--- src/rtl/cordic_pkg.sv ---
// Shared types and constants for the CORDIC rotation datapath.
// Covers the state encoding, default sizes, the gain constant and the elaboration-time arctangent table.
package cordic_pkg;

  typedef enum logic [1:0] {IDLE, ITERATE, DONE} state_t;

  localparam int WIDTH_DEF   = 16;
  localparam int ANGLE_W_DEF = 16;
  localparam int ITER_DEF    = 16;
  localparam int K_GAIN      = 19898;  // 0.60725 * 2^15

  // round(atan(2^-i) * 2^angle_w / 2pi); Taylor series evaluated only at elaboration
  function automatic int atan_entry(input int i, input int angle_w = ANGLE_W_DEF);
    real x;
    real x2;
    real term;
    real sum;
    if (i == 0) begin
      return 1 << (angle_w - 3);
    end
    x    = 1.0 / (2.0 ** i);
    x2   = x * x;
    term = x;
    sum  = 0.0;
    for (int n = 0; n < 40; n++) begin
      sum  = sum + (((n % 2) == 1) ? -term : term) / (2 * n + 1);
      term = term * x2;
    end
    return $rtoi(sum * (2.0 ** angle_w) / (2.0 * 3.14159265358979) + 0.5);
  endfunction

endpackage

--- src/rtl/cordic_rotation_datapath_if.sv ---
// Operand/result bundle between the input mux controller and the CORDIC datapath.
interface cordic_rotation_datapath_if #(
  parameter int WIDTH   = 16,
  parameter int ANGLE_W = 16
);
  logic                      load;
  logic signed [WIDTH-1:0]   x_in;
  logic signed [WIDTH-1:0]   y_in;
  logic signed [ANGLE_W-1:0] z_in;
  logic signed [WIDTH-1:0]   x_out;
  logic signed [WIDTH-1:0]   y_out;
  logic signed [ANGLE_W-1:0] z_out;
  logic                      busy;
  logic                      out_valid;

  modport master (
    output load, x_in, y_in, z_in,
    input  x_out, y_out, z_out, busy, out_valid
  );

  modport slave (
    input  load, x_in, y_in, z_in,
    output x_out, y_out, z_out, busy, out_valid
  );
endinterface

--- src/rtl/cordic_atan_lut.sv ---
// Combinational arctangent ROM, one entry per micro-rotation; indices past ITER read as zero.
module cordic_atan_lut
  import cordic_pkg::*;
#(
  parameter int ANGLE_W = 16,
  parameter int ITER    = 16,
  parameter int IDX_W   = 6
) (
  input  logic [IDX_W-1:0]   idx,
  output logic [ANGLE_W-1:0] atan
);

  logic [ANGLE_W-1:0] rom [ITER];

  generate
    for (genvar gi = 0; gi < ITER; gi++) begin : g_rom
      localparam int VAL = atan_entry(gi, ANGLE_W);
      assign rom[gi] = ANGLE_W'(VAL);
    end
  endgenerate

  always_comb begin
    atan = '0;
    for (int k = 0; k < ITER; k++) begin
      if (idx == IDX_W'(k)) begin
        atan = rom[k];
      end
    end
  end

endmodule

--- src/rtl/cordic_rotation_datapath.sv ---
// Iterative rotation-mode CORDIC: one micro-rotation per clock, results with a one-cycle out_valid.
// Optional CORDIC_GAIN_COMP_EN adds a 1/K gain-compensation cycle after the last rotation.
module cordic_rotation_datapath
  import cordic_pkg::*;
#(
  parameter int WIDTH   = WIDTH_DEF,
  parameter int ANGLE_W = ANGLE_W_DEF,
  parameter int ITER    = ITER_DEF
) (
  input logic                       clk,
  input logic                       rst,
  cordic_rotation_datapath_if.slave bus
);

  localparam int IDX_W = 6;
  localparam logic [IDX_W-1:0] LAST_IDX = IDX_W'(ITER - 1);

  state_t                    state_q, state_d;
  logic signed [WIDTH-1:0]   x_q, x_d, y_q, y_d;
  logic signed [ANGLE_W-1:0] z_q, z_d;
  logic [IDX_W-1:0]          i_q, i_d;
  logic signed [WIDTH-1:0]   x_out_q, x_out_d, y_out_q, y_out_d;
  logic signed [ANGLE_W-1:0] z_out_q, z_out_d;
  logic                      out_valid_q, out_valid_d;

  logic [ANGLE_W-1:0]        atan;
  logic signed [WIDTH-1:0]   x_sh, y_sh, x_rot, y_rot;
  logic signed [ANGLE_W-1:0] z_rot;

  cordic_atan_lut #(
    .ANGLE_W (ANGLE_W),
    .ITER    (ITER),
    .IDX_W   (IDX_W)
  ) u_atan_lut (
    .idx  (i_q),
    .atan (atan)
  );

  // z >= 0 rotates counter-clockwise; sums wrap at their natural width
  always_comb begin
    x_sh = x_q >>> i_q;
    y_sh = y_q >>> i_q;
    if (!z_q[ANGLE_W-1]) begin
      x_rot = x_q - y_sh;
      y_rot = y_q + x_sh;
      z_rot = z_q - atan;
    end else begin
      x_rot = x_q + y_sh;
      y_rot = y_q - x_sh;
      z_rot = z_q + atan;
    end
  end

`ifdef CORDIC_GAIN_COMP_EN
  localparam logic signed [16:0]       K_S = 17'(K_GAIN);
  localparam logic signed [WIDTH+16:0] RND = (WIDTH + 17)'(1 << 14);
  logic signed [WIDTH+16:0] x_prod, y_prod;

  always_comb begin
    x_prod = x_q * K_S + RND;
    y_prod = y_q * K_S + RND;
  end
`endif

  always_comb begin
    state_d     = state_q;
    x_d         = x_q;
    y_d         = y_q;
    z_d         = z_q;
    i_d         = i_q;
    x_out_d     = x_out_q;
    y_out_d     = y_out_q;
    z_out_d     = z_out_q;
    out_valid_d = 1'b0;
    if (bus.load) begin
      x_d     = bus.x_in;
      y_d     = bus.y_in;
      z_d     = bus.z_in;
      i_d     = '0;
      state_d = ITERATE;
    end else if (state_q == ITERATE) begin
`ifdef CORDIC_GAIN_COMP_EN
      // i == ITER marks the extra compensation cycle after the final rotation
      if (i_q == IDX_W'(ITER)) begin
        x_out_d     = x_prod[WIDTH+14:15];
        y_out_d     = y_prod[WIDTH+14:15];
        z_out_d     = z_q;
        out_valid_d = 1'b1;
        state_d     = DONE;
      end else begin
        x_d = x_rot;
        y_d = y_rot;
        z_d = z_rot;
        i_d = i_q + IDX_W'(1);
      end
`else
      x_d = x_rot;
      y_d = y_rot;
      z_d = z_rot;
      i_d = i_q + IDX_W'(1);
      if (i_q == LAST_IDX) begin
        x_out_d     = x_rot;
        y_out_d     = y_rot;
        z_out_d     = z_rot;
        out_valid_d = 1'b1;
        state_d     = DONE;
      end
`endif
    end
  end

  always_ff @(posedge clk or negedge rst) begin
    if (!rst) begin
      state_q     <= IDLE;
      x_q         <= '0;
      y_q         <= '0;
      z_q         <= '0;
      i_q         <= '0;
      x_out_q     <= '0;
      y_out_q     <= '0;
      z_out_q     <= '0;
      out_valid_q <= 1'b0;
    end else begin
      state_q     <= state_d;
      x_q         <= x_d;
      y_q         <= y_d;
      z_q         <= z_d;
      i_q         <= i_d;
      x_out_q     <= x_out_d;
      y_out_q     <= y_out_d;
      z_out_q     <= z_out_d;
      out_valid_q <= out_valid_d;
    end
  end

  assign bus.x_out     = x_out_q;
  assign bus.y_out     = y_out_q;
  assign bus.z_out     = z_out_q;
  assign bus.out_valid = out_valid_q;
  assign bus.busy      = (state_q == ITERATE);

endmodule

--- src/flat_wrapper.sv ---
// flat-port wrapper written by rule: the top's interface ports become plain ports
module cordic_rotation_datapath_flat import cordic_pkg::*;
#(
  parameter int WIDTH   = WIDTH_DEF,
  parameter int ANGLE_W = ANGLE_W_DEF,
  parameter int ITER    = ITER_DEF
)
  (clk, rst, bus_load, bus_x_in, bus_y_in, bus_z_in, bus_x_out, bus_y_out, bus_z_out, bus_busy, bus_out_valid);
  cordic_rotation_datapath_if #(.WIDTH(WIDTH), .ANGLE_W(ANGLE_W)) bus_i ();
  input logic clk;
  input logic rst;
  input wire logic [$bits(bus_i.load)-1:0] bus_load;
  input wire logic [$bits(bus_i.x_in)-1:0] bus_x_in;
  input wire logic [$bits(bus_i.y_in)-1:0] bus_y_in;
  input wire logic [$bits(bus_i.z_in)-1:0] bus_z_in;
  output wire logic [$bits(bus_i.x_out)-1:0] bus_x_out;
  output wire logic [$bits(bus_i.y_out)-1:0] bus_y_out;
  output wire logic [$bits(bus_i.z_out)-1:0] bus_z_out;
  output wire logic [$bits(bus_i.busy)-1:0] bus_busy;
  output wire logic [$bits(bus_i.out_valid)-1:0] bus_out_valid;
  assign bus_i.load = bus_load;
  assign bus_i.x_in = bus_x_in;
  assign bus_i.y_in = bus_y_in;
  assign bus_i.z_in = bus_z_in;
  assign bus_x_out = bus_i.x_out;
  assign bus_y_out = bus_i.y_out;
  assign bus_z_out = bus_i.z_out;
  assign bus_busy = bus_i.busy;
  assign bus_out_valid = bus_i.out_valid;
  cordic_rotation_datapath #(.WIDTH(WIDTH), .ANGLE_W(ANGLE_W), .ITER(ITER)) u_core (.clk(clk), .rst(rst), .bus(bus_i));
endmodule
--- config.mk ---
export PLATFORM = asap7
export DESIGN_NAME = cordic_rotation_datapath_flat
export DESIGN_NICKNAME = d
export VERILOG_FILES = /design/src/rtl/cordic_pkg.sv /design/src/rtl/cordic_rotation_datapath_if.sv /design/src/rtl/cordic_atan_lut.sv /design/src/rtl/cordic_rotation_datapath.sv /design/src/flat_wrapper.sv
export SDC_FILE = /design/constraint.sdc
export NUM_CORES = 1
export LEC_CHECK = 0
export BUFFER_PORTS_ARGS = -buffer_cell BUFx2_ASAP7_75t_R
export CORE_MARGIN = 1
export CORE_UTILIZATION = 64
export CORNER = BC
export DETAILED_ROUTE_END_ITERATION = 8
export PLACE_DENSITY = 0.86
export SETUP_SLACK_MARGIN = 50.0
export SLEW_MARGIN = 5
export SYNTH_ARGS = -nofsm -noshare
export SYNTH_HDL_FRONTEND = slang
export SYNTH_SLANG_ARGS = --single-unit
--- constraint.sdc ---
# times in ps, capacitances in fF
create_clock -name clk -period 780 [get_ports clk]
set_clock_uncertainty 15 [all_clocks]
set_input_delay 156 -clock clk [delete_from_list [all_inputs] [get_ports clk]]
set_output_delay 156 -clock clk [all_outputs]
set_load 1 [all_outputs]
--- asap7_excerpts/config.mk ---
# Excerpt of asap7/config.mk
# The design's config.mk overrides what is set with ?=.
export DONT_USE_CELLS          = *x1p*_ASAP7* *xp*_ASAP7*
export DONT_USE_CELLS          += SDF* ICG*
export IO_PLACER_H             ?= M4
export IO_PLACER_V             ?= M5
export MIN_ROUTING_LAYER       ?= M2
export MIN_CLK_ROUTING_LAYER   ?= M4
export MAX_ROUTING_LAYER       ?= M7
--- asap7_excerpts/tech.lef ---
# Excerpt of asap7/lef/asap7_tech_1x_201209.lef
LAYER M2
  TYPE ROUTING ;
  DIRECTION HORIZONTAL ;
  WIDTH 0.018 ;
  PITCH 0.045 0.036 ;
END M2
LAYER M3
  TYPE ROUTING ;
  DIRECTION VERTICAL ;
  PITCH 0.036 ;
  WIDTH 0.018 ;
END M3
LAYER M4
  TYPE ROUTING ;
  DIRECTION HORIZONTAL ;
  PITCH 0.048 ;
  WIDTH 0.024 ;
END M4
LAYER M5
  TYPE ROUTING ;
  DIRECTION VERTICAL ;
  PITCH 0.048 ;
  WIDTH 0.024 ;
END M5
LAYER M6
  TYPE ROUTING ;
  DIRECTION HORIZONTAL ;
  PITCH 0.064 ;
  WIDTH 0.032 ;
END M6
LAYER M7
  TYPE ROUTING ;
  DIRECTION VERTICAL ;
  PITCH 0.064 ;
  WIDTH 0.032 ;
  TYPE ROUTING ;
  DIRECTION VERTICAL ;
END M7
# Excerpt of asap7/lef/asap7sc7p5t_28_R_1x_220121a.lef
SITE asap7sc7p5t
  CLASS CORE ;
  SIZE 0.054 BY 0.270 ;
END asap7sc7p5t
--- asap7_excerpts/setRC.tcl ---
# Excerpt of asap7/setRC.tcl
# kohm/um and fF/um, for estimates until the routed wires are extracted.
set_layer_rc -layer M2 -resistance 4.62311E-02 -capacitance 1.84542E-01
set_layer_rc -layer M3 -resistance 3.63251E-02 -capacitance 1.53955E-01
set_layer_rc -layer M4 -resistance 2.03083E-02 -capacitance 1.89434E-01
set_layer_rc -layer M5 -resistance 1.93005E-02 -capacitance 1.71593E-01
set_layer_rc -layer M6 -resistance 1.18619E-02 -capacitance 1.76146E-01
set_layer_rc -layer M7 -resistance 1.25311E-02 -capacitance 1.47030E-01
set_wire_rc -signal -resistance 3.23151E-02 -capacitance 1.73323E-01
set_wire_rc -clock -resistance 5.13971E-02 -capacitance 1.44549E-01
--- asap7_excerpts/cells.lib ---
/* Excerpt of the cell library that the flow read, with its values unchanged. It holds, for a
   selection of cell families, the type with the most instances after synthesis of the first run.
   Some cells of the worst setup path after synthesis of the first run are included. Some of that
   path's arcs have their delay table, with only the index points near the path's slews and loads.
   Units and nominal conditions, the same in each file, are given once. Other cells, attributes and
   tables are omitted. */
/* asap7/lib/NLDM/asap7sc7p5t_AO_RVT_FF_nldm_211120.lib.gz */
library (asap7sc7p5t_AO_RVT_FF_nldm_211120) {
  delay_model : table_lookup;
  capacitive_load_unit (1,ff);
  leakage_power_unit : "1pW";
  time_unit : "1ps";
  voltage_unit : "1V";
  input_threshold_pct_fall : 50;
  input_threshold_pct_rise : 50;
  nom_temperature : 0;
  nom_voltage : 0.77;
  output_threshold_pct_fall : 50;
  output_threshold_pct_rise : 50;
  slew_lower_threshold_pct_fall : 10;
  slew_lower_threshold_pct_rise : 10;
  slew_upper_threshold_pct_fall : 90;
  slew_upper_threshold_pct_rise : 90;
  operating_conditions (PVT_0P77V_0C) {
    process : 1;
    temperature : 0;
    voltage : 0.77;
  }
  lu_table_template (delay_template_7x7_x1) {
    variable_1 : input_net_transition;
    variable_2 : total_output_net_capacitance;
  }
  cell (AO21x1_ASAP7_75t_R) {
    area : 0.08748;
    leakage_power () {
      value : 82.0151;
    }
    pin (Y) {
      direction : output;
      function : "(A1 * A2) + (B)";
      max_capacitance : 46.08;
    }
    pin (A1) {
      direction : input;
      capacitance : 0.620008;
    }
    pin (A2) {
      direction : input;
      capacitance : 0.634173;
    }
    pin (B) {
      direction : input;
      capacitance : 0.634463;
    }
  }
  cell (AOI211x1_ASAP7_75t_R) {
    area : 0.17496;
    pin (Y) {
      direction : output;
      function : "(!A1 * !B * !C) + (!A2 * !B * !C)";
      max_capacitance : 46.08;
      timing () {
        related_pin : "A1";
        timing_sense : negative_unate;
        timing_type : combinational;
        cell_fall (delay_template_7x7_x1) {
          index_1 ("10, 20");
          index_2 ("1.44, 2.88");
          values ( \
            "15.143, 21.05", \
            "17.0942, 22.98" \
          );
        }
      }
    }
    pin (A1) {
      direction : input;
      capacitance : 0.91577;
    }
    pin (A2) {
      direction : input;
      capacitance : 0.997;
    }
    pin (B) {
      direction : input;
      capacitance : 0.975073;
    }
    pin (C) {
      direction : input;
      capacitance : 1.05968;
    }
  }
}
/* asap7/lib/NLDM/asap7sc7p5t_INVBUF_RVT_FF_nldm_220122.lib.gz */
library (asap7sc7p5t_INVBUF_RVT_FF_nldm_211120) {
  cell (INVx1_ASAP7_75t_R) {
    area : 0.04374;
    leakage_power () {
      value : 32.6162;
    }
    pin (Y) {
      direction : output;
      function : "!A";
      max_capacitance : 46.08;
    }
    pin (A) {
      direction : input;
      capacitance : 0.683716;
    }
  }
}
/* asap7/lib/NLDM/asap7sc7p5t_OA_RVT_FF_nldm_211120.lib.gz */
library (asap7sc7p5t_OA_RVT_FF_nldm_211120) {
  lu_table_template (delay_template_7x7_x1) {
    variable_1 : input_net_transition;
    variable_2 : total_output_net_capacitance;
  }
  cell (OA21x2_ASAP7_75t_R) {
    area : 0.10206;
    pin (Y) {
      direction : output;
      function : "(A1 * B) + (A2 * B)";
      max_capacitance : 92.16;
      timing () {
        related_pin : "A2";
        timing_sense : positive_unate;
        timing_type : combinational;
        cell_rise (delay_template_7x7_x1) {
          index_1 ("5, 10");
          index_2 ("1.44, 2.88, 5.76");
          values ( \
            "15.2143, 17.7537, 22.1247", \
            "16.5926, 19.1316, 23.4977" \
          );
        }
      }
    }
    pin (A1) {
      direction : input;
      capacitance : 0.618357;
    }
    pin (A2) {
      direction : input;
      capacitance : 0.64849;
    }
    pin (B) {
      direction : input;
      capacitance : 0.636321;
    }
  }
}
/* asap7/lib/NLDM/asap7sc7p5t_SIMPLE_RVT_FF_nldm_211120.lib.gz */
library (asap7sc7p5t_SIMPLE_RVT_FF_nldm_250407) {
  lu_table_template (delay_template_7x7) {
    variable_1 : input_net_transition;
    variable_2 : total_output_net_capacitance;
  }
  cell (AND3x1_ASAP7_75t_R) {
    area : 0.08748;
    pin (Y) {
      direction : output;
      function : "(A * B * C)";
      max_capacitance : 46.08;
      timing () {
        related_pin : "C";
        timing_sense : positive_unate;
        timing_type : combinational;
        cell_fall (delay_template_7x7) {
          index_1 ("20, 40");
          index_2 ("0.72, 1.44, 2.88");
          values ( \
            "15.9746, 17.9579, 21.5274", \
            "20.0091, 22.0642, 25.6933" \
          );
        }
      }
    }
    pin (A) {
      direction : input;
      capacitance : 0.653322;
    }
    pin (B) {
      direction : input;
      capacitance : 0.612447;
    }
    pin (C) {
      direction : input;
      capacitance : 0.645417;
    }
  }
  cell (NAND2x1_ASAP7_75t_R) {
    area : 0.08748;
    pin (Y) {
      direction : output;
      function : "(!A) + (!B)";
      max_capacitance : 46.08;
      timing () {
        related_pin : "B";
        timing_sense : negative_unate;
        timing_type : combinational;
        cell_rise (delay_template_7x7) {
          index_1 ("20, 40, 80");
          index_2 ("1.44, 2.88, 5.76");
          values ( \
            "12.84, 17.2648, 25.0184", \
            "16.99, 22.7989, 31.8865", \
            "23.0692, 30.6842, 42.7136" \
          );
        }
      }
    }
    pin (A) {
      direction : input;
      capacitance : 1.07898;
    }
    pin (B) {
      direction : input;
      capacitance : 1.08055;
    }
  }
  cell (NOR2x1_ASAP7_75t_R) {
    area : 0.08748;
    pin (Y) {
      direction : output;
      function : "(!A * !B)";
      max_capacitance : 46.08;
      timing () {
        related_pin : "A";
        timing_sense : negative_unate;
        timing_type : combinational;
        cell_rise (delay_template_7x7) {
          index_1 ("10, 20, 40");
          index_2 ("1.44, 2.88");
          values ( \
            "10.0696, 13.8263", \
            "12.0373, 16.2116", \
            "14.7139, 19.708" \
          );
        }
      }
    }
    pin (A) {
      direction : input;
      capacitance : 1.08944;
    }
    pin (B) {
      direction : input;
      capacitance : 1.10419;
    }
  }
  cell (OR3x1_ASAP7_75t_R) {
    area : 0.08748;
    pin (Y) {
      direction : output;
      function : "(A) + (B) + (C)";
      max_capacitance : 46.08;
      timing () {
        related_pin : "C";
        timing_sense : positive_unate;
        timing_type : combinational;
        cell_fall (delay_template_7x7) {
          index_1 ("10, 20, 40");
          index_2 ("0.72, 1.44, 2.88, 5.76");
          values ( \
            "20.6325, 23.1986, 27.4568, 34.8433", \
            "22.3352, 24.8895, 29.1497, 36.5426", \
            "24.8863, 27.5249, 31.9081, 39.4055" \
          );
        }
      }
    }
    pin (A) {
      direction : input;
      capacitance : 0.653695;
    }
    pin (B) {
      direction : input;
      capacitance : 0.613187;
    }
    pin (C) {
      direction : input;
      capacitance : 0.646268;
    }
  }
}
/* asap7/lib/NLDM/asap7sc7p5t_SEQ_RVT_FF_nldm_220123.lib */
library (asap7sc7p5t_SEQ_RVT_FF_nldm_220123) {
  cell (DFFASRHQNx1_ASAP7_75t_R) {
    area : 0.37908;
    leakage_power () {
      value : 190.671;
    }
    pin (QN) {
      direction : output;
      function : "IQN";
      max_capacitance : 46.08;
    }
    pin (CLK) {
      direction : input;
      capacitance : 0.503152;
    }
    pin (D) {
      direction : input;
      capacitance : 0.623429;
    }
    pin (RESETN) {
      direction : input;
      capacitance : 0.802909;
    }
    pin (SETN) {
      direction : input;
      capacitance : 1.16446;
    }
    ff (IQN,IQNN) {
      clear : "!SETN";
      clocked_on : "CLK";
      next_state : "!D";
      preset : "!RESETN";
    }
  }
}
Yosys cells after proc, flatten, opt, wreduce, memory -nomap -nowiden
Index checks and enable logic that the tools add are counted.
{"block": "totals", "reg_bits": 105, "input_bits": 51, "output_inout_bits": 50, "wordCells": 73}
{"block": "op_classes", "n_addsub": 7, "eq_ne": 16, "shift": 2, "n_mux": 33, "bitwise_logic": 1, "reduce_logical": 5}
{"cell": "$mux W16", "count": 24}
{"cell": "$add A16 B16 Y16", "count": 3}
{"cell": "$eq A6 B4 Y1 const B", "count": 8}
{"cell": "$sub A16 B16 Y16", "count": 3}
{"cell": "$sshr A16 B6 Y16", "count": 2}
{"cell": "$eq A6 B3 Y1 const B", "count": 4}
{"cell": "$mux W14", "count": 1}
{"cell": "$eq A6 B2 Y1 const B", "count": 2}
{"cell": "$mux W6", "count": 2}
{"cell": "$add A6 B1 Y6 const B", "count": 1}
{"cell": "$eq A6 B1 Y1 const B", "count": 1}
{"cell": "$logic_not A6 Y1", "count": 1}
{"cell": "$mux W2", "count": 3}
{"cell": "$reduce_bool A2 Y1", "count": 2}
{"cell": "$mux W1", "count": 3}
{"cell": "$reduce_and A3 Y1", "count": 1}
{"cell": "$eq A2 B1 Y1 const B", "count": 1}
{"cell": "$reduce_and A2 Y1", "count": 1}
{"cell": "$not A1 Y1", "count": 1}

Depth between registers and ports, before layout
Gate-level depths: netlist of the first run.
{"block": "depth", "word_depth": 21, "depth_mapped": 22, "depth_no_buf": 19}

Cells and area by module
A second synthesis of the first run with hierarchy kept.
{"block": "hier_totals", "cells_unflattened": 1339, "hier_area_um2": 170.411}
{"mod": "cordic_rotation_datapath", "instances": 1, "cells_each": 1289, "area_each_um2": 165.118, "seq_area_each_um2": 39.803}
{"mod": "cordic_atan_lut", "instances": 1, "cells_each": 50, "area_each_um2": 5.293, "seq_area_each_um2": 0.000}

Least setup slack after synthesis of the first run
OpenSTA, ideal clock, no wires.
{"block": "synth_path", "path_type": "register to register", "from": "register u_core.i_q[0]", "to": "register u_core.x_q[14]", "setup_time_ps": 14.8, "arrival_time_ps": 476.2, "t_required_ps": 750.2, "setup_slack_ps": 274.1, "path_stages_with_launch": 22, "n_path_buf": 3, "period_less_slack_ps": 505.9, "path_cell_list": "DFFASRHQNx1 BUFx6f BUFx3 BUFx3 AO21x1 AO221x1 AO32x1 OR3x1 AO22x1 NOR2x1 FAx1 NAND2x1 AO31x2 AO221x1 AND5x1 AO211x2 AO211x2 AOI211x1 AND3x1 AOI211x1 XOR2x2 OA21x2"}
{"block": "synth_between", "elab_chain_cells": 5, "elab_cells_between_ends": 6, "cone_classes": "add/sub (2); shift (1); mux (3)"}
{"item": "from (decl)", "line_no": "cordic_rotation_datapath.sv:21", "text": "logic [IDX_W-1:0] i_q, i_d;"}
{"item": "from (signal assigned)", "line_no": "cordic_rotation_datapath.sv:128", "text": "i_q <= i_d;"}
{"item": "$sshr A16 B6 Y16 *", "line_no": "cordic_rotation_datapath.sv:42", "text": "y_sh = y_q >>> i_q;"}
{"item": "$sub A16 B16 Y16 / $add A16 B16 Y16 (equally long branches)", "line_no": "cordic_rotation_datapath.sv:44, cordic_rotation_datapath.sv:48"}
{"item": "$mux W16 *", "line_no": "cordic_rotation_datapath.sv:43", "text": "if (!z_q[ANGLE_W-1]) begin"}
{"item": "$mux W16 *", "line_no": "cordic_rotation_datapath.sv:81", "text": "end else if (state_q == ITERATE) begin"}
{"item": "$mux W16 *", "line_no": "cordic_rotation_datapath.sv:75", "text": "if (bus.load) begin"}
{"item": "to (signal assigned)", "line_no": "cordic_rotation_datapath.sv:115", "text": "x_q <= '0;"}
{"item": "to (signal assigned)", "line_no": "cordic_rotation_datapath.sv:125", "text": "x_q <= x_d;"}
{"item": "to (decl)", "line_no": "cordic_rotation_datapath.sv:19", "text": "logic signed [WIDTH-1:0] x_q, x_d, y_q, y_d;"}
Every way passes the cells marked *; elsewhere a longest branch is shown, timed or not. The select of a mux whose other input is x is not followed.
A chain may end at the register's enable or synchronous reset.

Worst setup path after layout of the first run
{"block": "layout_path", "from": "register u_core.i_q[1]", "to": "register u_core.x_out_q[14] (netlist: u_core.bus.x_out[14])"}
{"block": "layout_between", "elab_chain_cells": 3, "elab_cells_between_ends": 6, "cone_classes": "add/sub (2); eq/ne (1); shift (1); mux (1); reduce/logical (1)"}
{"item": "$sshr A16 B6 Y16", "line_no": "cordic_rotation_datapath.sv:42"}
{"item": "$sub A16 B16 Y16 / $add A16 B16 Y16 (equally long branches)", "line_no": "cordic_rotation_datapath.sv:44, cordic_rotation_datapath.sv:48"}
{"item": "$mux W16", "line_no": "cordic_rotation_datapath.sv:43"}
{"item": "to (signal assigned)", "line_no": "cordic_rotation_datapath.sv:129", "text": "x_out_q <= x_out_d;"}
{"item": "to (decl)", "line_no": "cordic_rotation_datapath.sv:22", "text": "logic signed [WIDTH-1:0] x_out_q, x_out_d, y_out_q, y_out_d;"}
Parallel ways exist; a longest one is shown, timed or not.

Cells and area after synthesis of the first run, for the excerpt's cell types
{"lib_cell": "INVx1", "count": 116, "area_um2": 5.074}
{"lib_cell": "AO21x1", "count": 110, "area_um2": 9.623}
{"lib_cell": "DFFASRHQNx1", "count": 105, "area_um2": 39.803}
{"lib_cell": "OA21x2", "count": 102, "area_um2": 10.410}
{"lib_cell": "NAND2x1", "count": 84, "area_um2": 7.348}
{"lib_cell": "NOR2x1", "count": 57, "area_um2": 4.986}
{"lib_cell": "AND3x1", "count": 48, "area_um2": 4.199}
{"lib_cell": "OR3x1", "count": 46, "area_um2": 4.024}
{"lib_cell": "AOI211x1", "count": 8, "area_um2": 1.400}
{"lib_cell": "other types (39)", "count": 713, "area_um2": 90.002}
{"lib_cell": "total", "count": 1389, "area_um2": 176.870}

Worst setup path after synthesis of the first run, arc by arc
OpenSTA, ideal clock, no wires.
{"block": "synth_path_start", "path_type": "register to register", "launch_clk_at_ps": 0.0}
{"lib_cell": "DFFASRHQNx1", "pins": "CLK to QN", "edges": "rise to fall", "input_transition_ps": 0.0, "fanout": 3, "load_fF": 2.71, "cell_delay_ps": 44.5}
{"lib_cell": "BUFx6f", "pins": "A to Y", "edges": "fall to fall", "input_transition_ps": 25.9, "fanout": 10, "load_fF": 7.32, "cell_delay_ps": 20.2}
{"lib_cell": "BUFx3", "pins": "A to Y", "edges": "fall to fall", "input_transition_ps": 10.2, "fanout": 10, "load_fF": 7.39, "cell_delay_ps": 19.5}
{"lib_cell": "BUFx3", "pins": "A to Y", "edges": "fall to fall", "input_transition_ps": 15.4, "fanout": 10, "load_fF": 7.88, "cell_delay_ps": 21.5}
{"lib_cell": "AO21x1", "pins": "A1 to Y", "edges": "fall to fall", "input_transition_ps": 16.3, "fanout": 1, "load_fF": 0.57, "cell_delay_ps": 17.1}
{"lib_cell": "AO221x1", "pins": "B1 to Y", "edges": "fall to fall", "input_transition_ps": 6.7, "fanout": 2, "load_fF": 1.77, "cell_delay_ps": 22.9}
{"lib_cell": "AO32x1", "pins": "B2 to Y", "edges": "fall to fall", "input_transition_ps": 14.0, "fanout": 3, "load_fF": 2.45, "cell_delay_ps": 29.0}
{"lib_cell": "OR3x1", "pins": "C to Y", "edges": "fall to fall", "input_transition_ps": 16.9, "fanout": 2, "load_fF": 1.54, "cell_delay_ps": 24.7}
{"lib_cell": "AO22x1", "pins": "A2 to Y", "edges": "fall to fall", "input_transition_ps": 12.8, "fanout": 2, "load_fF": 1.54, "cell_delay_ps": 22.0}
{"lib_cell": "NOR2x1", "pins": "A to Y", "edges": "fall to rise", "input_transition_ps": 12.2, "fanout": 1, "load_fF": 1.65, "cell_delay_ps": 11.1}
{"lib_cell": "FAx1", "pins": "CI to CON", "edges": "rise to fall", "input_transition_ps": 14.4, "fanout": 3, "load_fF": 3.24, "cell_delay_ps": 24.3}
{"lib_cell": "NAND2x1", "pins": "B to Y", "edges": "fall to rise", "input_transition_ps": 43.1, "fanout": 2, "load_fF": 1.61, "cell_delay_ps": 18.2}
{"lib_cell": "AO31x2", "pins": "B to Y", "edges": "rise to rise", "input_transition_ps": 21.7, "fanout": 1, "load_fF": 0.54, "cell_delay_ps": 20.3}
{"lib_cell": "AO221x1", "pins": "B2 to Y", "edges": "rise to rise", "input_transition_ps": 7.4, "fanout": 2, "load_fF": 1.13, "cell_delay_ps": 18.7}
{"lib_cell": "AND5x1", "pins": "D to Y", "edges": "rise to rise", "input_transition_ps": 12.2, "fanout": 1, "load_fF": 0.89, "cell_delay_ps": 30.5}
{"lib_cell": "AO211x2", "pins": "B to Y", "edges": "rise to rise", "input_transition_ps": 13.3, "fanout": 2, "load_fF": 1.81, "cell_delay_ps": 20.4}
{"lib_cell": "AO211x2", "pins": "B to Y", "edges": "rise to rise", "input_transition_ps": 10.6, "fanout": 2, "load_fF": 1.99, "cell_delay_ps": 19.9}
{"lib_cell": "AOI211x1", "pins": "A1 to Y", "edges": "rise to fall", "input_transition_ps": 11.6, "fanout": 3, "load_fF": 2.35, "cell_delay_ps": 19.2}
{"lib_cell": "AND3x1", "pins": "C to Y", "edges": "fall to fall", "input_transition_ps": 30.8, "fanout": 1, "load_fF": 0.98, "cell_delay_ps": 18.9}
{"lib_cell": "AOI211x1", "pins": "B to Y", "edges": "fall to rise", "input_transition_ps": 7.9, "fanout": 1, "load_fF": 1.08, "cell_delay_ps": 11.4}
{"lib_cell": "XOR2x2", "pins": "B to Y", "edges": "rise to rise", "input_transition_ps": 17.0, "fanout": 2, "load_fF": 1.30, "cell_delay_ps": 27.2}
{"lib_cell": "OA21x2", "pins": "A2 to Y", "edges": "rise to rise", "input_transition_ps": 8.7, "fanout": 1, "load_fF": 0.62, "cell_delay_ps": 14.8}
{"block": "synth_path_end", "arrival_time_ps": 476.2, "t_required_ps": 750.2, "setup_slack_ps": 274.1}

==> flow_summary.html, run 1 <==
<table>
<tr><th>Metric</th><th>Value</th></tr>
<tr><th colspan="2">Yosys</th></tr>
<tr><td>Fraction of synthesized cell area taken by the top area cell type</td><td>0.2250</td></tr>
<tr><td>Mean cell area of the mapped netlist</td><td>0.1273 um^2</td></tr>
<tr><td>Post-Syn Instances</td><td>1389</td></tr>
<tr><td>Yosys warning total</td><td>1</td></tr>
<tr><td>Count of unique library cells instantiated by Yosys</td><td>48</td></tr>
<tr><td>Share of async-settable or async-resettable flops after synthesis</td><td>1.000</td></tr>
<tr><td>Summed instance area of the synthesized netlist</td><td>~180 um^2</td></tr>
<tr><td>Top cell types by occurrence after synthesis</td><td>INVx1_ASAP7_75t_R, AO21x1_ASAP7_75t_R, DFFASRHQNx1_ASAP7_75t_R</td></tr>
<tr><td>Most area-hungry cell type in the Yosys netlist</td><td>DFFASRHQNx1_ASAP7_75t_R</td></tr>
<tr><td>Main flop type after synthesis</td><td>DFFASRHQNx1_ASAP7_75t_R</td></tr>
<tr><td>FF+latch count, synth</td><td>between 100 and 150</td></tr>
<tr><td>Cell with the most instances after synthesis</td><td>INVx1_ASAP7_75t_R</td></tr>
<tr><td>Top cells by area in the synthesized netlist</td><td>DFFASRHQNx1_ASAP7_75t_R, XNOR2x2_ASAP7_75t_R, OA21x2_ASAP7_75t_R, AO21x1_ASAP7_75t_R, NAND2x1_ASAP7_75t_R</td></tr>
<tr><td>Sequential fraction of the synthesis area</td><td>0.2250</td></tr>
<tr><th colspan="2">Placement</th></tr>
<tr><td>Detailed placer's ending HPWL</td><td>3.278 mm</td></tr>
<tr><td>Placement Cell Area</td><td>185.7 um^2</td></tr>
<tr><td>Input/output buffers</td><td>100</td></tr>
<tr><td>Final weighted congestion in routability-driven placement</td><td>0.6484</td></tr>
<tr><th colspan="2">Clock network</th></tr>
<tr><td>Count of clock tree sinks</td><td>105</td></tr>
<tr><td>Gates resized, CTS repair</td><td>0</td></tr>
<tr><td>Number of levels in the clock H-tree</td><td>3</td></tr>
<tr><td>Clock latency on the worst-skew pair</td><td>53 ps</td></tr>
<tr><td>CTS tree</td><td>built</td></tr>
<tr><td>Clock root buffer master</td><td>BUFx4_ASAP7_75t_R</td></tr>
<tr><td>Deepest clock path buffer count</td><td>2</td></tr>
<tr><td>Post CTS Setup Buffer Count</td><td>0</td></tr>
<tr><td>Total CTS buffers</td><td>9</td></tr>
<tr><td>Worst-path clk slew</td><td>around 25 ps</td></tr>
<tr><td>Cts hold-fix bufs</td><td>0</td></tr>
<tr><th colspan="2">Min path</th></tr>
<tr><td>Type of the worst min-delay path</td><td>register to register</td></tr>
<tr><th colspan="2">Setup path</th></tr>
<tr><td>Max incr delay on CP</td><td>44 ps</td></tr>
<tr><td>Crit path launch type</td><td>register</td></tr>
<tr><td>Number of buffers and inverters on the critical path</td><td>2</td></tr>
<tr><td>Critical setup path kind</td><td>register to register</td></tr>
<tr><td>Maximum fanout encountered on the critical timing path</td><td>40</td></tr>
<tr><td>Worst Path Arrival</td><td>621 ps</td></tr>
<tr><td>CP endpoint kind</td><td>register</td></tr>
<tr><td>Worst-path cell chain</td><td>BUFx3 -&gt; INVx2 -&gt; AND2x2 -&gt; AO221x1 -&gt; AO32x1 -&gt; OR3x1 -&gt; AO22x1 -&gt; NOR2x1 -&gt; FAx1 -&gt; NAND2x1 -&gt; AO31x2 -&gt; AO221x1 -&gt; AND5x1 -&gt; AO211x2 -&gt; AO211x2 -&gt; AOI211x1 -&gt; AND3x1 -&gt; AOI211x1 -&gt; XOR2x2 -&gt; OA21x2</td></tr>
<tr><td>Largest delay share family, worst path</td><td>compound AO/OA/AOI/OAI gates</td></tr>
<tr><td>Endpoint required time on the critical path</td><td>805 ps</td></tr>
<tr><td>CP max stage cell</td><td>INVx2_ASAP7_75t_R</td></tr>
<tr><th colspan="2">Final layout</th></tr>
<tr><td>Final instance area</td><td>between 150 and 200 um^2</td></tr>
<tr><td>Final core occ</td><td>0.6887</td></tr>
<tr><td>Nets</td><td>between 1500 and 2000</td></tr>
<tr><td>Total inserted antenna cells</td><td>0</td></tr>
<tr><td>Area added between synthesis and finish</td><td>6.314%</td></tr>
<tr><td>Fill count</td><td>1399</td></tr>
<tr><td>Fraction of final layout cells sized beyond drive strength 1</td><td>0.4059</td></tr>
<tr><th colspan="2">Die</th></tr>
<tr><td>Num rows</td><td>61</td></tr>
<tr><td>Die footprint</td><td>approximately 350 um^2</td></tr>
<tr><td>Number of top-level pins</td><td>between 100 and 150</td></tr>
<tr><td>Y dimension of the die</td><td>18.62 um</td></tr>
<tr><td>Total core area</td><td>273.0 um^2</td></tr>
<tr><td>Effective utilization at floorplan</td><td>0.6478</td></tr>
<tr><td>Die outline width</td><td>18.62 um</td></tr>
<tr><th colspan="2">Drt</th></tr>
<tr><td>Number of nets with antenna violations after detailed routing</td><td>0</td></tr>
<tr><td>M4 wirelength from detailed routing</td><td>695 um</td></tr>
<tr><td>M2 Wirelength</td><td>1.401 mm</td></tr>
<tr><td>Total Wirelength</td><td>4.290 mm</td></tr>
<tr><td>Number of vias in the routed layout</td><td>14300</td></tr>
<tr><td>Per-cell routed wire length</td><td>around 2.6 um</td></tr>
<tr><td># DRC</td><td>0</td></tr>
<tr><td>Vias per cell</td><td>8.681</td></tr>
<tr><td>Number of iterations in the first detailed-routing pass</td><td>4</td></tr>
<tr><td>1st-iter DRT viols</td><td>495</td></tr>
<tr><td>Detail Route M3 WL</td><td>slightly above 2 mm</td></tr>
<tr><th colspan="2">STA</th></tr>
<tr><td>Unrepaired setup endpoints after global routing</td><td>false</td></tr>
<tr><td>Final critical-path required period</td><td>596.7 ps</td></tr>
<tr><td>Final setup TNS</td><td>0 ps</td></tr>
<tr><td>Final worst-path cycle share</td><td>0.7650</td></tr>
<tr><td>Count of final hold-check violations</td><td>0</td></tr>
<tr><td>Setup Viol. Count Final</td><td>0</td></tr>
<tr><td>Worst slew margin</td><td>0.3430</td></tr>
<tr><td>Worst-Margin Slew</td><td>210.2 ps</td></tr>
<tr><td>Number of max-slew violations in the final report</td><td>0</td></tr>
<tr><td>Peak clock frequency supported by timing</td><td>1.676 GHz</td></tr>
<tr><th colspan="2">Global route</th></tr>
<tr><td>Global-route wire length before repair</td><td>6.535 mm</td></tr>
<tr><td>Total congestion overflow</td><td>0</td></tr>
<tr><td>Number of global-route vias before repair</td><td>12410</td></tr>
<tr><td>Maximum number of pins on one net before global-route repair</td><td>75</td></tr>
<tr><td>Total global-route track usage</td><td>0.1471</td></tr>
<tr><th colspan="2">Pwr</th></tr>
<tr><td>Worst vdd ir</td><td>between 0.007 and 0.008 V</td></tr>
<tr><td>Total power divided by cell area</td><td>13370 nW/um^2</td></tr>
<tr><td>Internal Dissipation</td><td>between 1 and 1.5 mW</td></tr>
<tr><td>Combinational share of power</td><td>0.814</td></tr>
<tr><td>Proportion of power drawn by the clock network</td><td>0.051</td></tr>
<tr><td>Power share of the sequential group</td><td>0.135</td></tr>
<tr><td>Leakage Power</td><td>113.1 nW</td></tr>
<tr><td>Final total power</td><td>2.513 mW</td></tr>
<tr><td>Fraction of power spent switching nets</td><td>0.4543</td></tr>
<tr><td>Sw power</td><td>between 1 and 1.5 mW</td></tr>
<tr><th colspan="2">Run status</th></tr>
<tr><td>Result of the run</td><td>complete, no violations</td></tr>
<tr><th colspan="2">Job</th></tr>
<tr><td>Count of maximum capacitance violations</td><td>0</td></tr>
</table>
path summary, 6_finish.rpt:
kind                                startpoint                   end  slack [ps]  cells after the start
setup / recovery                 u_core.i_q[1]  u_core.bus.x_out[14]         183                     20
hold / removal             u_core.bus.z_out[6]   u_core.bus.z_out[6]          33                      2
setup reg to reg                 u_core.i_q[1]  u_core.bus.x_out[14]         183                     20
hold reg to reg            u_core.bus.z_out[6]   u_core.bus.z_out[6]          33                      2
max in group asynchronous                  rst         u_core.y_q[6]         517                      2
min in group asynchronous                  rst   u_core.bus.z_out[9]         111                      1
state kept, by name, indices dropped and copies added (netlist names):
register              cells
u_core.bus.out_valid      1
u_core.bus.x_out         16
u_core.bus.y_out         16
u_core.bus.z_out         16
u_core.i_q                6
u_core.state_q            2
u_core.x_q               16
u_core.y_q               16
u_core.z_q               16
area by class of cell:
class                      count  area (um^2)  share of cell area
timing repair buffer         109        8.077             0.04296
clock inverter                 4       0.8748            0.004652
inverter                     118        5.205             0.02768
multi-input combinational   1072        124.5              0.6619
tie                          105        4.593             0.02442
clock buffer                  12        1.458            0.007754
sequential                   105        39.80              0.2117
tap                          122        3.558             0.01892
worst register-to-register path: stages (launching register included):
cell and delay (ps):
DFFASRHQNx1_ASAP7_75t_R 42, BUFx3_ASAP7_75t_R 39, INVx2_ASAP7_75t_R 58, AND2x2_ASAP7_75t_R 42, AO221x1_ASAP7_75t_R 36, AO32x1_ASAP7_75t_R 33, OR3x1_ASAP7_75t_R 27, AO22x1_ASAP7_75t_R 23
NOR2x1_ASAP7_75t_R 12, FAx1_ASAP7_75t_R 25, NAND2x1_ASAP7_75t_R 19, AO31x2_ASAP7_75t_R 21, AO221x1_ASAP7_75t_R 20, AND5x1_ASAP7_75t_R 31, AO211x2_ASAP7_75t_R 21, AO211x2_ASAP7_75t_R 21
AOI211x1_ASAP7_75t_R 22, AND3x1_ASAP7_75t_R 21, AOI211x1_ASAP7_75t_R 12, XOR2x2_ASAP7_75t_R 28, OA21x2_ASAP7_75t_R 15
stage by stage:
stage          hold slack (ps)  setup WS, ps  cells
5_1_grt                  35.36         178.5   1647
3_3_place_gp             31.31         211.2   1631
3_5_place_dp             31.65         201.3   1631
4_1_cts                  32.49         197.3   1647
6_report                 33.07         183.3   1647
2_1_floorplan            32.69         274.1   1493
power groups by stage:
stage	logic [mW]	clock network, mW	registers (mW)
after global routing	2.10	0.133	0.344
after global placement	2.00	0	0.343
final	2.04	0.128	0.341
after detailed placement	2.02	0	0.342
after CTS	2.02	0.128	0.338
after floorplan	1.87	0	0.294
cells in the final DEF, fill, tap and decap left out, types with 35 or more instances in the layout:
cell / instances
DFFASRHQNx1_ASAP7_75t_R: 105
NAND2x1_ASAP7_75t_R: 84
INVx1_ASAP7_75t_R: 115
OA21x2_ASAP7_75t_R: 102
AND3x1_ASAP7_75t_R: 48
TIEHIx1_ASAP7_75t_R: 105
AO21x1_ASAP7_75t_R: 110
OR3x1_ASAP7_75t_R: 46
BUFx2_ASAP7_75t_R: 101
NOR2x1_ASAP7_75t_R: 57
XNOR2x2_ASAP7_75t_R: 82
MAJx2_ASAP7_75t_R: 35
AND2x2_ASAP7_75t_R: 80
OR2x2_ASAP7_75t_R: 64
routing by layer:
layer  part of all wire  up-vias  global-route usage
M4                 0.16      150             0.04247
M6                    0        2                   0
M5                0.028        2             0.03087
M7                    0        -                   0
M2                 0.33     7729              0.3546
M1                    -     5097                   -
M3                 0.48     1318              0.2930
cells by family after synthesis:
| group | share of synthesized area |
|---|---|
| compound gates | 0.3308 |
| xor+xnor | 0.1013 |
| fa+ha+maj | 0.03174 |
| buf+inv | 0.07098 |
| flops | 0.2250 |
| other cells | 0.0002473 |
| simple gates | 0.2399 |
(Power assumes the default switching activity.)
==> run 2, diff against run 1 <==
- CORE_UTILIZATION: 64 -> 62
- PLACE_DENSITY: 0.86 -> 0.84
- clock period: 780 -> 580 ps (I/O delays scaled with it)
==> run 2 against run 1 <==
  * Cell count up 3.2%
  * Sequential power up 30%
  * Sequential share of layout area down 0.61 points
  * Critical path depth unchanged
  * Count of clock-buffer cells in the layout down 2
  * Core utilization down 0.21 points
  * Design area up 3.0%
  * Hold slack worse by 0.73 ps
==> flow_summary.html, run 2 (synthesis results as in run 1) <==
<table>
<tr><th>Metric</th><th>Value</th></tr>
<tr><th colspan="2">Die</th></tr>
<tr><td>Effective utilization at floorplan</td><td>0.6271 (was 0.6478)</td></tr>
<tr><td>Die footprint</td><td>356.8 um^2 (was 346.9 um^2)</td></tr>
<tr><td>Number of top-level pins</td><td>101 (unchanged)</td></tr>
<tr><td>Total core area</td><td>282.0 um^2 (was 273.0 um^2)</td></tr>
<tr><td>Die outline width</td><td>18.89 um (was 18.62 um)</td></tr>
<tr><td>Y dimension of the die</td><td>18.89 um (was 18.62 um)</td></tr>
<tr><td>Num rows</td><td>62 (was 61)</td></tr>
<tr><th colspan="2">Drt</th></tr>
<tr><td>M2 Wirelength</td><td>1.439 mm (was 1.401 mm)</td></tr>
<tr><td>Vias per cell</td><td>8.706 (was 8.681)</td></tr>
<tr><td># DRC</td><td>0 (unchanged)</td></tr>
<tr><td>Detail Route M3 WL</td><td>2.133 mm (was 2.073 mm)</td></tr>
<tr><td>Number of nets with antenna violations after detailed routing</td><td>0 (unchanged)</td></tr>
<tr><td>Number of vias in the routed layout</td><td>14790 (was 14300)</td></tr>
<tr><td>M4 wirelength from detailed routing</td><td>786 um (was 695 um)</td></tr>
<tr><td>Number of iterations in the first detailed-routing pass</td><td>4 (unchanged)</td></tr>
<tr><td>Per-cell routed wire length</td><td>2.657 um (was 2.605 um)</td></tr>
<tr><td>1st-iter DRT viols</td><td>502 (was 495)</td></tr>
<tr><td>Total Wirelength</td><td>4.515 mm (was 4.290 mm)</td></tr>
<tr><th colspan="2">Setup path</th></tr>
<tr><td>Maximum fanout encountered on the critical timing path</td><td>20 (was 40)</td></tr>
<tr><td>Worst Path Arrival</td><td>546 ps (was 621 ps)</td></tr>
<tr><td>Critical setup path kind</td><td>register to register (unchanged)</td></tr>
<tr><td>Flop2flop setup slack</td><td>60 ps (was 183 ps)</td></tr>
<tr><td>Endpoint required time on the critical path</td><td>606 ps (was 805 ps)</td></tr>
<tr><td>Crit path launch type</td><td>register (unchanged)</td></tr>
<tr><td>CP endpoint kind</td><td>register (unchanged)</td></tr>
<tr><th colspan="2">Global route</th></tr>
<tr><td>Number of global-route vias before repair</td><td>12460 (was 12410)</td></tr>
<tr><td>Total congestion overflow</td><td>0 (unchanged)</td></tr>
<tr><td>Total global-route track usage</td><td>0.1474 (was 0.1471)</td></tr>
<tr><td>Maximum number of pins on one net before global-route repair</td><td>63 (was 75)</td></tr>
<tr><td>Global-route wire length before repair</td><td>6.746 mm (was 6.535 mm)</td></tr>
<tr><th colspan="2">STA</th></tr>
<tr><td>Final setup TNS</td><td>0 ps (unchanged)</td></tr>
<tr><td>Worst slew margin</td><td>0.3335 (was 0.3430)</td></tr>
<tr><td>Setup Viol. Count Final</td><td>0 (unchanged)</td></tr>
<tr><td>Count of final hold-check violations</td><td>0 (unchanged)</td></tr>
<tr><td>Final critical-path required period</td><td>519.9 ps (was 596.7 ps)</td></tr>
<tr><td>Final worst-path cycle share</td><td>0.8963 (was 0.7650)</td></tr>
<tr><td>Number of max-slew violations in the final report</td><td>0 (unchanged)</td></tr>
<tr><td>Worst hold slack after final layout</td><td>32.34 ps (was 33.07 ps)</td></tr>
<tr><td>Peak clock frequency supported by timing</td><td>1.924 GHz (was 1.676 GHz)</td></tr>
<tr><td>Worst-Margin Slew</td><td>213.3 ps (was 210.2 ps)</td></tr>
<tr><td>Unrepaired setup endpoints after global routing</td><td>false (unchanged)</td></tr>
<tr><th colspan="2">Pwr</th></tr>
<tr><td>Worst vdd ir</td><td>0.006072 V (was 0.007463 V)</td></tr>
<tr><td>Final total power</td><td>3.417 mW (was 2.513 mW)</td></tr>
<tr><td>Total power divided by cell area</td><td>17650 nW/um^2 (was 13370 nW/um^2)</td></tr>
<tr><td>Leakage Power</td><td>119.7 nW (was 113.1 nW)</td></tr>
<tr><th colspan="2">Clock network</th></tr>
<tr><td>Number of levels in the clock H-tree</td><td>3 (unchanged)</td></tr>
<tr><td>Clock root buffer master</td><td>BUFx4_ASAP7_75t_R (unchanged)</td></tr>
<tr><td>Total CTS buffers</td><td>9 (unchanged)</td></tr>
<tr><td>Count of clock tree sinks</td><td>105 (unchanged)</td></tr>
<tr><td>Worst-path clk slew</td><td>27 ps (was 25 ps)</td></tr>
<tr><td>Cts hold-fix bufs</td><td>0 (unchanged)</td></tr>
<tr><td>Clock latency on the worst-skew pair</td><td>55 ps (was 53 ps)</td></tr>
<tr><td>CTS tree</td><td>built (unchanged)</td></tr>
<tr><td>Deepest clock path buffer count</td><td>2 (unchanged)</td></tr>
<tr><th colspan="2">Final layout</th></tr>
<tr><td>Most used cells in the layout excluding fill and tap cells</td><td>INVx1_ASAP7_75t_R, AO21x1_ASAP7_75t_R, DFFASRHQNx1_ASAP7_75t_R, TIEHIx1_ASAP7_75t_R (was INVx1_ASAP7_75t_R, AO21x1_ASAP7_75t_R, DFFASRHQNx1_ASAP7_75t_R, TIEHIx1_ASAP7_75t_R, OA21x2_ASAP7_75t_R)</td></tr>
<tr><td>Fill count</td><td>1462 (was 1399)</td></tr>
<tr><td>Final instance area</td><td>193.6 um^2 (was 188.0 um^2)</td></tr>
<tr><td>Nets</td><td>1626 (was 1576)</td></tr>
<tr><td>Area added between synthesis and finish</td><td>9.480% (was 6.314%)</td></tr>
<tr><td>Fraction of final layout cells sized beyond drive strength 1</td><td>0.4298 (was 0.4059)</td></tr>
<tr><td>Total inserted antenna cells</td><td>0 (unchanged)</td></tr>
<tr><td>Count of non-filler cells in the finished layout</td><td>1699 (was 1647)</td></tr>
<tr><td>Most common cell after layout, fill and taps aside</td><td>INVx1_ASAP7_75t_R (unchanged)</td></tr>
<tr><th colspan="2">Job</th></tr>
<tr><td>Count of maximum capacitance violations</td><td>0 (unchanged)</td></tr>
<tr><th colspan="2">Run status</th></tr>
<tr><td>Result of the run</td><td>complete, no violations (unchanged)</td></tr>
<tr><th colspan="2">Placement</th></tr>
<tr><td>Placement Cell Area</td><td>187.9 um^2 (was 185.7 um^2)</td></tr>
<tr><td>Final weighted congestion in routability-driven placement</td><td>0.6900 (was 0.6484)</td></tr>
<tr><td>Detailed placer's ending HPWL</td><td>3.480 mm (was 3.278 mm)</td></tr>
<tr><td>Placed Instances</td><td>1655 (was 1631)</td></tr>
<tr><td>Input/output buffers</td><td>100 (unchanged)</td></tr>
<tr><th colspan="2">Min path</th></tr>
<tr><td>Type of the worst min-delay path</td><td>register to register (unchanged)</td></tr>
</table>
==> run 2: cell types whose count changed in the layout (fill, tap and decap cells not counted), sizes merged <==
cell / before / now
CKINVDC: 2 / 3
INV: 120 / 121
BUF: 121 / 169
==> run 2: worst paths after layout <==
kind	from	endpoint	cells past startpoint
max in group asynchronous	rst	u_core.y_q[0]	2
worst min register to register	u_core.bus.z_out[6]	u_core.bus.z_out[6]	2
worst min-delay path	u_core.bus.z_out[6]	u_core.bus.z_out[6]	2
worst max register to register	u_core.i_q[1]	u_core.z_q[13]	20
worst max-delay path	u_core.i_q[1]	u_core.z_q[13]	20
min in group asynchronous	rst	u_core.bus.z_out[9]	1
==> run 2: layout make-up <==
class / count / area, um^2 / area share
multi-input cells: 1072 / 124.8 / 0.6444
tie cells: 105 / 4.593 / 0.02372
clock buffers: 10 / 1.152 / 0.005948
repair buffers: 159 / 13.15 / 0.06792
well taps: 124 / 3.616 / 0.01867
flip-flops and latches: 105 / 39.80 / 0.2056
clock inverters: 6 / 1.254 / 0.006475
inverters: 118 / 5.293 / 0.02733
==> run 2: timing repair <==
action,in CTS,in global routing
endpoints found under the setup margin,6,8
pin swaps,0,12
cloned,0,2
setup buffers,2,24
gates resized for setup,2,25
==> run 2: layer usage <==
metal / vias up / part of all wire / GRT usage
M7: - / 0 / 0
M6: 0 / 0 / 0
M5: 0 / 0.034 / 0.03668
M4: 150 / 0.17 / 0.04648
M3: 1493 / 0.47 / 0.2855
M2: 7949 / 0.32 / 0.3537
M1: 5200 / - / -
==> run 2: report_power, final <==
group	internal (mW)	switching, mW
registers	0.317	0.127
logic	1.48	1.32
clock network	0.0591	0.110
==> run 2: critical path, stage by stage, from the launching register on <==
cell and delay (ps):
DFFASRHQNx1_ASAP7_75t_R 59, BUFx3_ASAP7_75t_R 33, OR2x2_ASAP7_75t_R 24, AO21x1_ASAP7_75t_R 16
AO22x1_ASAP7_75t_R 24, AND2x2_ASAP7_75t_R 18, XNOR2x2_ASAP7_75t_R 21, FAx1_ASAP7_75t_R 32
INVx1_ASAP7_75t_R 15, OR3x1_ASAP7_75t_R 21, AO221x1_ASAP7_75t_R 28, NAND2x1_ASAP7_75t_R 15
FAx1_ASAP7_75t_R 23, MAJx2_ASAP7_75t_R 29, MAJx2_ASAP7_75t_R 20, OA21x2_ASAP7_75t_R 18
MAJx2_ASAP7_75t_R 20, MAJx2_ASAP7_75t_R 20, XNOR2x2_ASAP7_75t_R 21, AO22x1_ASAP7_75t_R 16
AO21x1_ASAP7_75t_R 13
==> run 2: stage by stage <==
stage / utilization / setup slack [ps]
floorplan: - / 74.07
global placement: 0.6663 / 53.62
detailed placement: 0.6663 / 44.39
CTS: 0.6760 / 50.99
global route: 0.6866 / 50.39
finish: 0.6866 / 60.12
==> run 3, diff against run 2 <==
- CTS_BUF_LIST: default -> BUFx16f_ASAP7_75t_R
==> run 3 against run 2 <==
  * Sequential cell count unchanged
  * Worst setup slack worse by 1.0 ps
  * Critical path depth unchanged
  * Highest routed layer unchanged
  * Non-clock buffer count up 3
  * Total power up 3.6%
  * Fmax down 0.20%
  * Combinational power about the same
  * Die area unchanged
  * Largest power group unchanged
  * Sequential power about the same
  * Count of clock-buffer cells in the layout down 1
  * Routed wire length up 0.60%
  * Core utilization up 0.65 points
==> flow_summary.html, run 3 (synthesis results as in run 1) <==
<table>
<tr><th>Metric</th><th>Value</th></tr>
<tr><th colspan="2">Run status</th></tr>
<tr><td>Result of the run</td><td>complete, no violations (unchanged)</td></tr>
<tr><th colspan="2">Final layout</th></tr>
<tr><td>Multi-input gate area</td><td>124.8 um^2 (about the same)</td></tr>
<tr><td>Area added between synthesis and finish</td><td>10.51% (was 9.480%)</td></tr>
<tr><td>Most common cell after layout, fill and taps aside</td><td>INVx1_ASAP7_75t_R (unchanged)</td></tr>
<tr><td>Final instance area</td><td>195.5 um^2 (was 193.6 um^2)</td></tr>
<tr><td>Fill count</td><td>1431 (was 1462)</td></tr>
<tr><td>Nets</td><td>1629 (was 1626)</td></tr>
<tr><td>Sequential Area</td><td>39.80 um^2 (unchanged)</td></tr>
<tr><td>Total inserted antenna cells</td><td>0 (unchanged)</td></tr>
<tr><td>Fraction of final layout cells sized beyond drive strength 1</td><td>0.4303 (was 0.4298)</td></tr>
<tr><td>Most used cells in the layout excluding fill and tap cells</td><td>INVx1_ASAP7_75t_R, AO21x1_ASAP7_75t_R, DFFASRHQNx1_ASAP7_75t_R, TIEHIx1_ASAP7_75t_R, OA21x2_ASAP7_75t_R (was INVx1_ASAP7_75t_R, AO21x1_ASAP7_75t_R, DFFASRHQNx1_ASAP7_75t_R, TIEHIx1_ASAP7_75t_R)</td></tr>
<tr><th colspan="2">Clock network</th></tr>
<tr><td>Worst-path clk slew</td><td>13 ps (was 27 ps)</td></tr>
<tr><td>Number of levels in the clock H-tree</td><td>3 (unchanged)</td></tr>
<tr><td>Cts hold-fix bufs</td><td>0 (unchanged)</td></tr>
<tr><td>Clock latency on the worst-skew pair</td><td>41 ps (was 55 ps)</td></tr>
<tr><td>Count of clock tree sinks</td><td>105 (unchanged)</td></tr>
<tr><td>CTS tree</td><td>built (unchanged)</td></tr>
<tr><td>Total CTS buffers</td><td>9 (unchanged)</td></tr>
<tr><td>Clock root buffer master</td><td>BUFx16f_ASAP7_75t_R (was BUFx4_ASAP7_75t_R)</td></tr>
<tr><td>Deepest clock path buffer count</td><td>2 (unchanged)</td></tr>
<tr><th colspan="2">Global route</th></tr>
<tr><td>Number of global-route vias before repair</td><td>12500 (was 12460)</td></tr>
<tr><td>Total global-route track usage</td><td>0.1487 (was 0.1474)</td></tr>
<tr><td>Global-route wire length before repair</td><td>6.802 mm (was 6.746 mm)</td></tr>
<tr><td>Maximum number of pins on one net before global-route repair</td><td>63 (unchanged)</td></tr>
<tr><td>Total congestion overflow</td><td>0 (unchanged)</td></tr>
<tr><th colspan="2">Setup path</th></tr>
<tr><td>Worst Path Arrival</td><td>531 ps (was 546 ps)</td></tr>
<tr><td>Maximum fanout encountered on the critical timing path</td><td>20 (unchanged)</td></tr>
<tr><td>R2r startpoint</td><td>u_core.i_q[1] (unchanged)</td></tr>
<tr><td>Endpoint required time on the critical path</td><td>590 ps (was 606 ps)</td></tr>
<tr><td>Critical setup path kind</td><td>register to register (unchanged)</td></tr>
<tr><td>Crit path launch type</td><td>register (unchanged)</td></tr>
<tr><td>Worst setup path startpoint</td><td>u_core.i_q[1] (unchanged)</td></tr>
<tr><td>CP endpoint kind</td><td>register (unchanged)</td></tr>
<tr><th colspan="2">Placement</th></tr>
<tr><td>Final weighted congestion in routability-driven placement</td><td>0.6900 (unchanged)</td></tr>
<tr><td>Placement Cell Area</td><td>187.9 um^2 (unchanged)</td></tr>
<tr><td>Input/output buffers</td><td>100 (unchanged)</td></tr>
<tr><td>Detailed placer's ending HPWL</td><td>3.480 mm (unchanged)</td></tr>
<tr><td>Placement-stage worst setup slack</td><td>44.39 ps (unchanged)</td></tr>
<tr><th colspan="2">STA</th></tr>
<tr><td>Peak clock frequency supported by timing</td><td>1.920 GHz (was 1.924 GHz)</td></tr>
<tr><td>Worst slew margin</td><td>0.3368 (was 0.3335)</td></tr>
<tr><td>Setup Viol. Count Final</td><td>0 (unchanged)</td></tr>
<tr><td>Number of max-slew violations in the final report</td><td>0 (unchanged)</td></tr>
<tr><td>Unrepaired setup endpoints after global routing</td><td>false (unchanged)</td></tr>
<tr><td>Final worst-path cycle share</td><td>0.8982 (was 0.8963)</td></tr>
<tr><td>Final setup TNS</td><td>0 ps (unchanged)</td></tr>
<tr><td>Final critical-path required period</td><td>520.9 ps (was 519.9 ps)</td></tr>
<tr><td>Minimum setup slack in the final design</td><td>59.07 ps (was 60.12 ps)</td></tr>
<tr><td>Count of final hold-check violations</td><td>0 (unchanged)</td></tr>
<tr><td>Worst-Margin Slew</td><td>212.2 ps (was 213.3 ps)</td></tr>
<tr><th colspan="2">Drt</th></tr>
<tr><td>Total Wirelength</td><td>4.542 mm (was 4.515 mm)</td></tr>
<tr><td>Vias per cell</td><td>8.709 (was 8.706)</td></tr>
<tr><td>Per-cell routed wire length</td><td>2.669 um (was 2.657 um)</td></tr>
<tr><td># DRC</td><td>0 (unchanged)</td></tr>
<tr><td>Number of iterations in the first detailed-routing pass</td><td>4 (unchanged)</td></tr>
<tr><td>1st-iter DRT viols</td><td>509 (was 502)</td></tr>
<tr><td>Number of vias in the routed layout</td><td>14820 (was 14790)</td></tr>
<tr><td>Number of nets with antenna violations after detailed routing</td><td>0 (unchanged)</td></tr>
<tr><th colspan="2">Min path</th></tr>
<tr><td>Type of the worst min-delay path</td><td>register to register (unchanged)</td></tr>
<tr><td>Startpoint of the lowest-slack hold path</td><td>u_core.bus.z_out[6] (unchanged)</td></tr>
<tr><th colspan="2">Job</th></tr>
<tr><td>Count of maximum capacitance violations</td><td>0 (unchanged)</td></tr>
<tr><th colspan="2">Pwr</th></tr>
<tr><td>Total power divided by cell area</td><td>18110 nW/um^2 (was 17650 nW/um^2)</td></tr>
<tr><td>Proportion of power drawn by the clock network</td><td>0.078 (was 0.049)</td></tr>
<tr><td>Final total power</td><td>3.539 mW (was 3.417 mW)</td></tr>
<tr><td>Sw power</td><td>1.583 mW (was 1.557 mW)</td></tr>
<tr><td>Leakage Power</td><td>121.6 nW (was 119.7 nW)</td></tr>
<tr><td>Combinational share of power</td><td>0.796 (was 0.821)</td></tr>
<tr><td>Fraction of power spent switching nets</td><td>0.4472 (was 0.4555)</td></tr>
<tr><td>Internal Dissipation</td><td>1.957 mW (was 1.861 mW)</td></tr>
<tr><td>Worst vdd ir</td><td>0.006374 V (was 0.006072 V)</td></tr>
<tr><td>Power share of the sequential group</td><td>0.126 (was 0.130)</td></tr>
<tr><th colspan="2">Die</th></tr>
<tr><td>Die outline width</td><td>18.89 um (unchanged)</td></tr>
<tr><td>Effective utilization at floorplan</td><td>0.6271 (unchanged)</td></tr>
<tr><td>Y dimension of the die</td><td>18.89 um (unchanged)</td></tr>
<tr><td>Die footprint</td><td>356.8 um^2 (unchanged)</td></tr>
<tr><td>Num rows</td><td>62 (unchanged)</td></tr>
<tr><td>Total core area</td><td>282.0 um^2 (unchanged)</td></tr>
<tr><td>Number of top-level pins</td><td>101 (unchanged)</td></tr>
</table>
[run 3: changes by cell type in the layout (fill, tap and decap cells not counted)]
cell / previous run / this run
BUFx16f_ASAP7_75t_R: 0 / 9
BUFx4_ASAP7_75t_R: 9 / 0
BUFx3_ASAP7_75t_R: 47 / 53
BUFx2_ASAP7_75t_R: 102 / 100
AO22x1_ASAP7_75t_R: 33 / 34
AO22x2_ASAP7_75t_R: 1 / 0
BUFx10_ASAP7_75t_R: 1 / 0
BUFx12_ASAP7_75t_R: 1 / 0
BUFx12f_ASAP7_75t_R: 1 / 0
BUFx6f_ASAP7_75t_R: 7 / 8
INVx2_ASAP7_75t_R: 3 / 4
INVx3_ASAP7_75t_R: 0 / 1
INVx4_ASAP7_75t_R: 3 / 2
[run 3: power groups by stage]
stage               sequential, mW  clock [mW]  combinational [mW]
finish                       0.445       0.278                2.82
global route                 0.448       0.286                2.89
CTS                          0.446       0.277                2.75
detailed placement           0.449           0                2.74
global placement             0.451           0                2.71
floorplan                    0.395           0                2.51
[run 3: path summary, 6_finish.rpt]
path | to | slack [ps] | depth (start not counted)
worst max-delay path | u_core.z_q[13] | 59 | 20
worst min-delay path | u_core.bus.z_out[6] | 32 | 2
worst max register to register | u_core.z_q[13] | 59 | 20
worst min register to register | u_core.bus.z_out[6] | 32 | 2
max in group asynchronous | u_core.y_q[9] | 360 | 2
min in group asynchronous | u_core.bus.z_out[9] | 85 | 1
[run 3: repair_timing]
item | 4_1_cts | 5_1_grt
pin swaps | 0 | 10
endpoints found under the setup margin | 6 | 6
setup buffers | 2 | 29
gates resized for setup | 2 | 21
[run 3: layout make-up]
class	instances	share of cell area
tap	124	0.01850
timing repair buffer	162	0.06758
inverter	118	0.02700
tie	105	0.02350
clock inverter	7	0.006713
multi-input combinational	1072	0.6383
clock buffer	9	0.01477
sequential	105	0.2036
[run 3: worst max-delay path: stages (launching register included)]
cell and delay [ps]:
DFFASRHQNx1_ASAP7_75t_R 56, BUFx3_ASAP7_75t_R 33, OR2x2_ASAP7_75t_R 25, AO21x1_ASAP7_75t_R 16, AO22x1_ASAP7_75t_R 25, AND2x2_ASAP7_75t_R 18, XNOR2x2_ASAP7_75t_R 21, FAx1_ASAP7_75t_R 30
INVx1_ASAP7_75t_R 14, OR3x1_ASAP7_75t_R 21, AO221x1_ASAP7_75t_R 28, NAND2x1_ASAP7_75t_R 15, FAx1_ASAP7_75t_R 23, MAJx2_ASAP7_75t_R 29, MAJx2_ASAP7_75t_R 20, OA21x2_ASAP7_75t_R 18
MAJx2_ASAP7_75t_R 20, MAJx2_ASAP7_75t_R 20, XNOR2x2_ASAP7_75t_R 21, AO22x1_ASAP7_75t_R 16, AO21x1_ASAP7_75t_R 13
[run 3: through the flow]
stage / hold WS, ps / util / cells
detailed placement: 32.12 / 0.6663 / 1655
finish: 31.98 / 0.6930 / 1702
global placement: 31.56 / 0.6663 / 1655
floorplan: 32.69 / - / 1493
global route: 34.04 / 0.6930 / 1702
CTS: 32.38 / 0.6823 / 1673
[run 3: per-layer routing]
metal,routed length [um],track usage,vias to the layer above
M7,0,0,-
M6,0,0,0
M5,151,0.03725,0
M4,776,0.04746,141
M3,2153,0.2910,1455
M2,1461,0.3525,8022
M1,-,-,5205
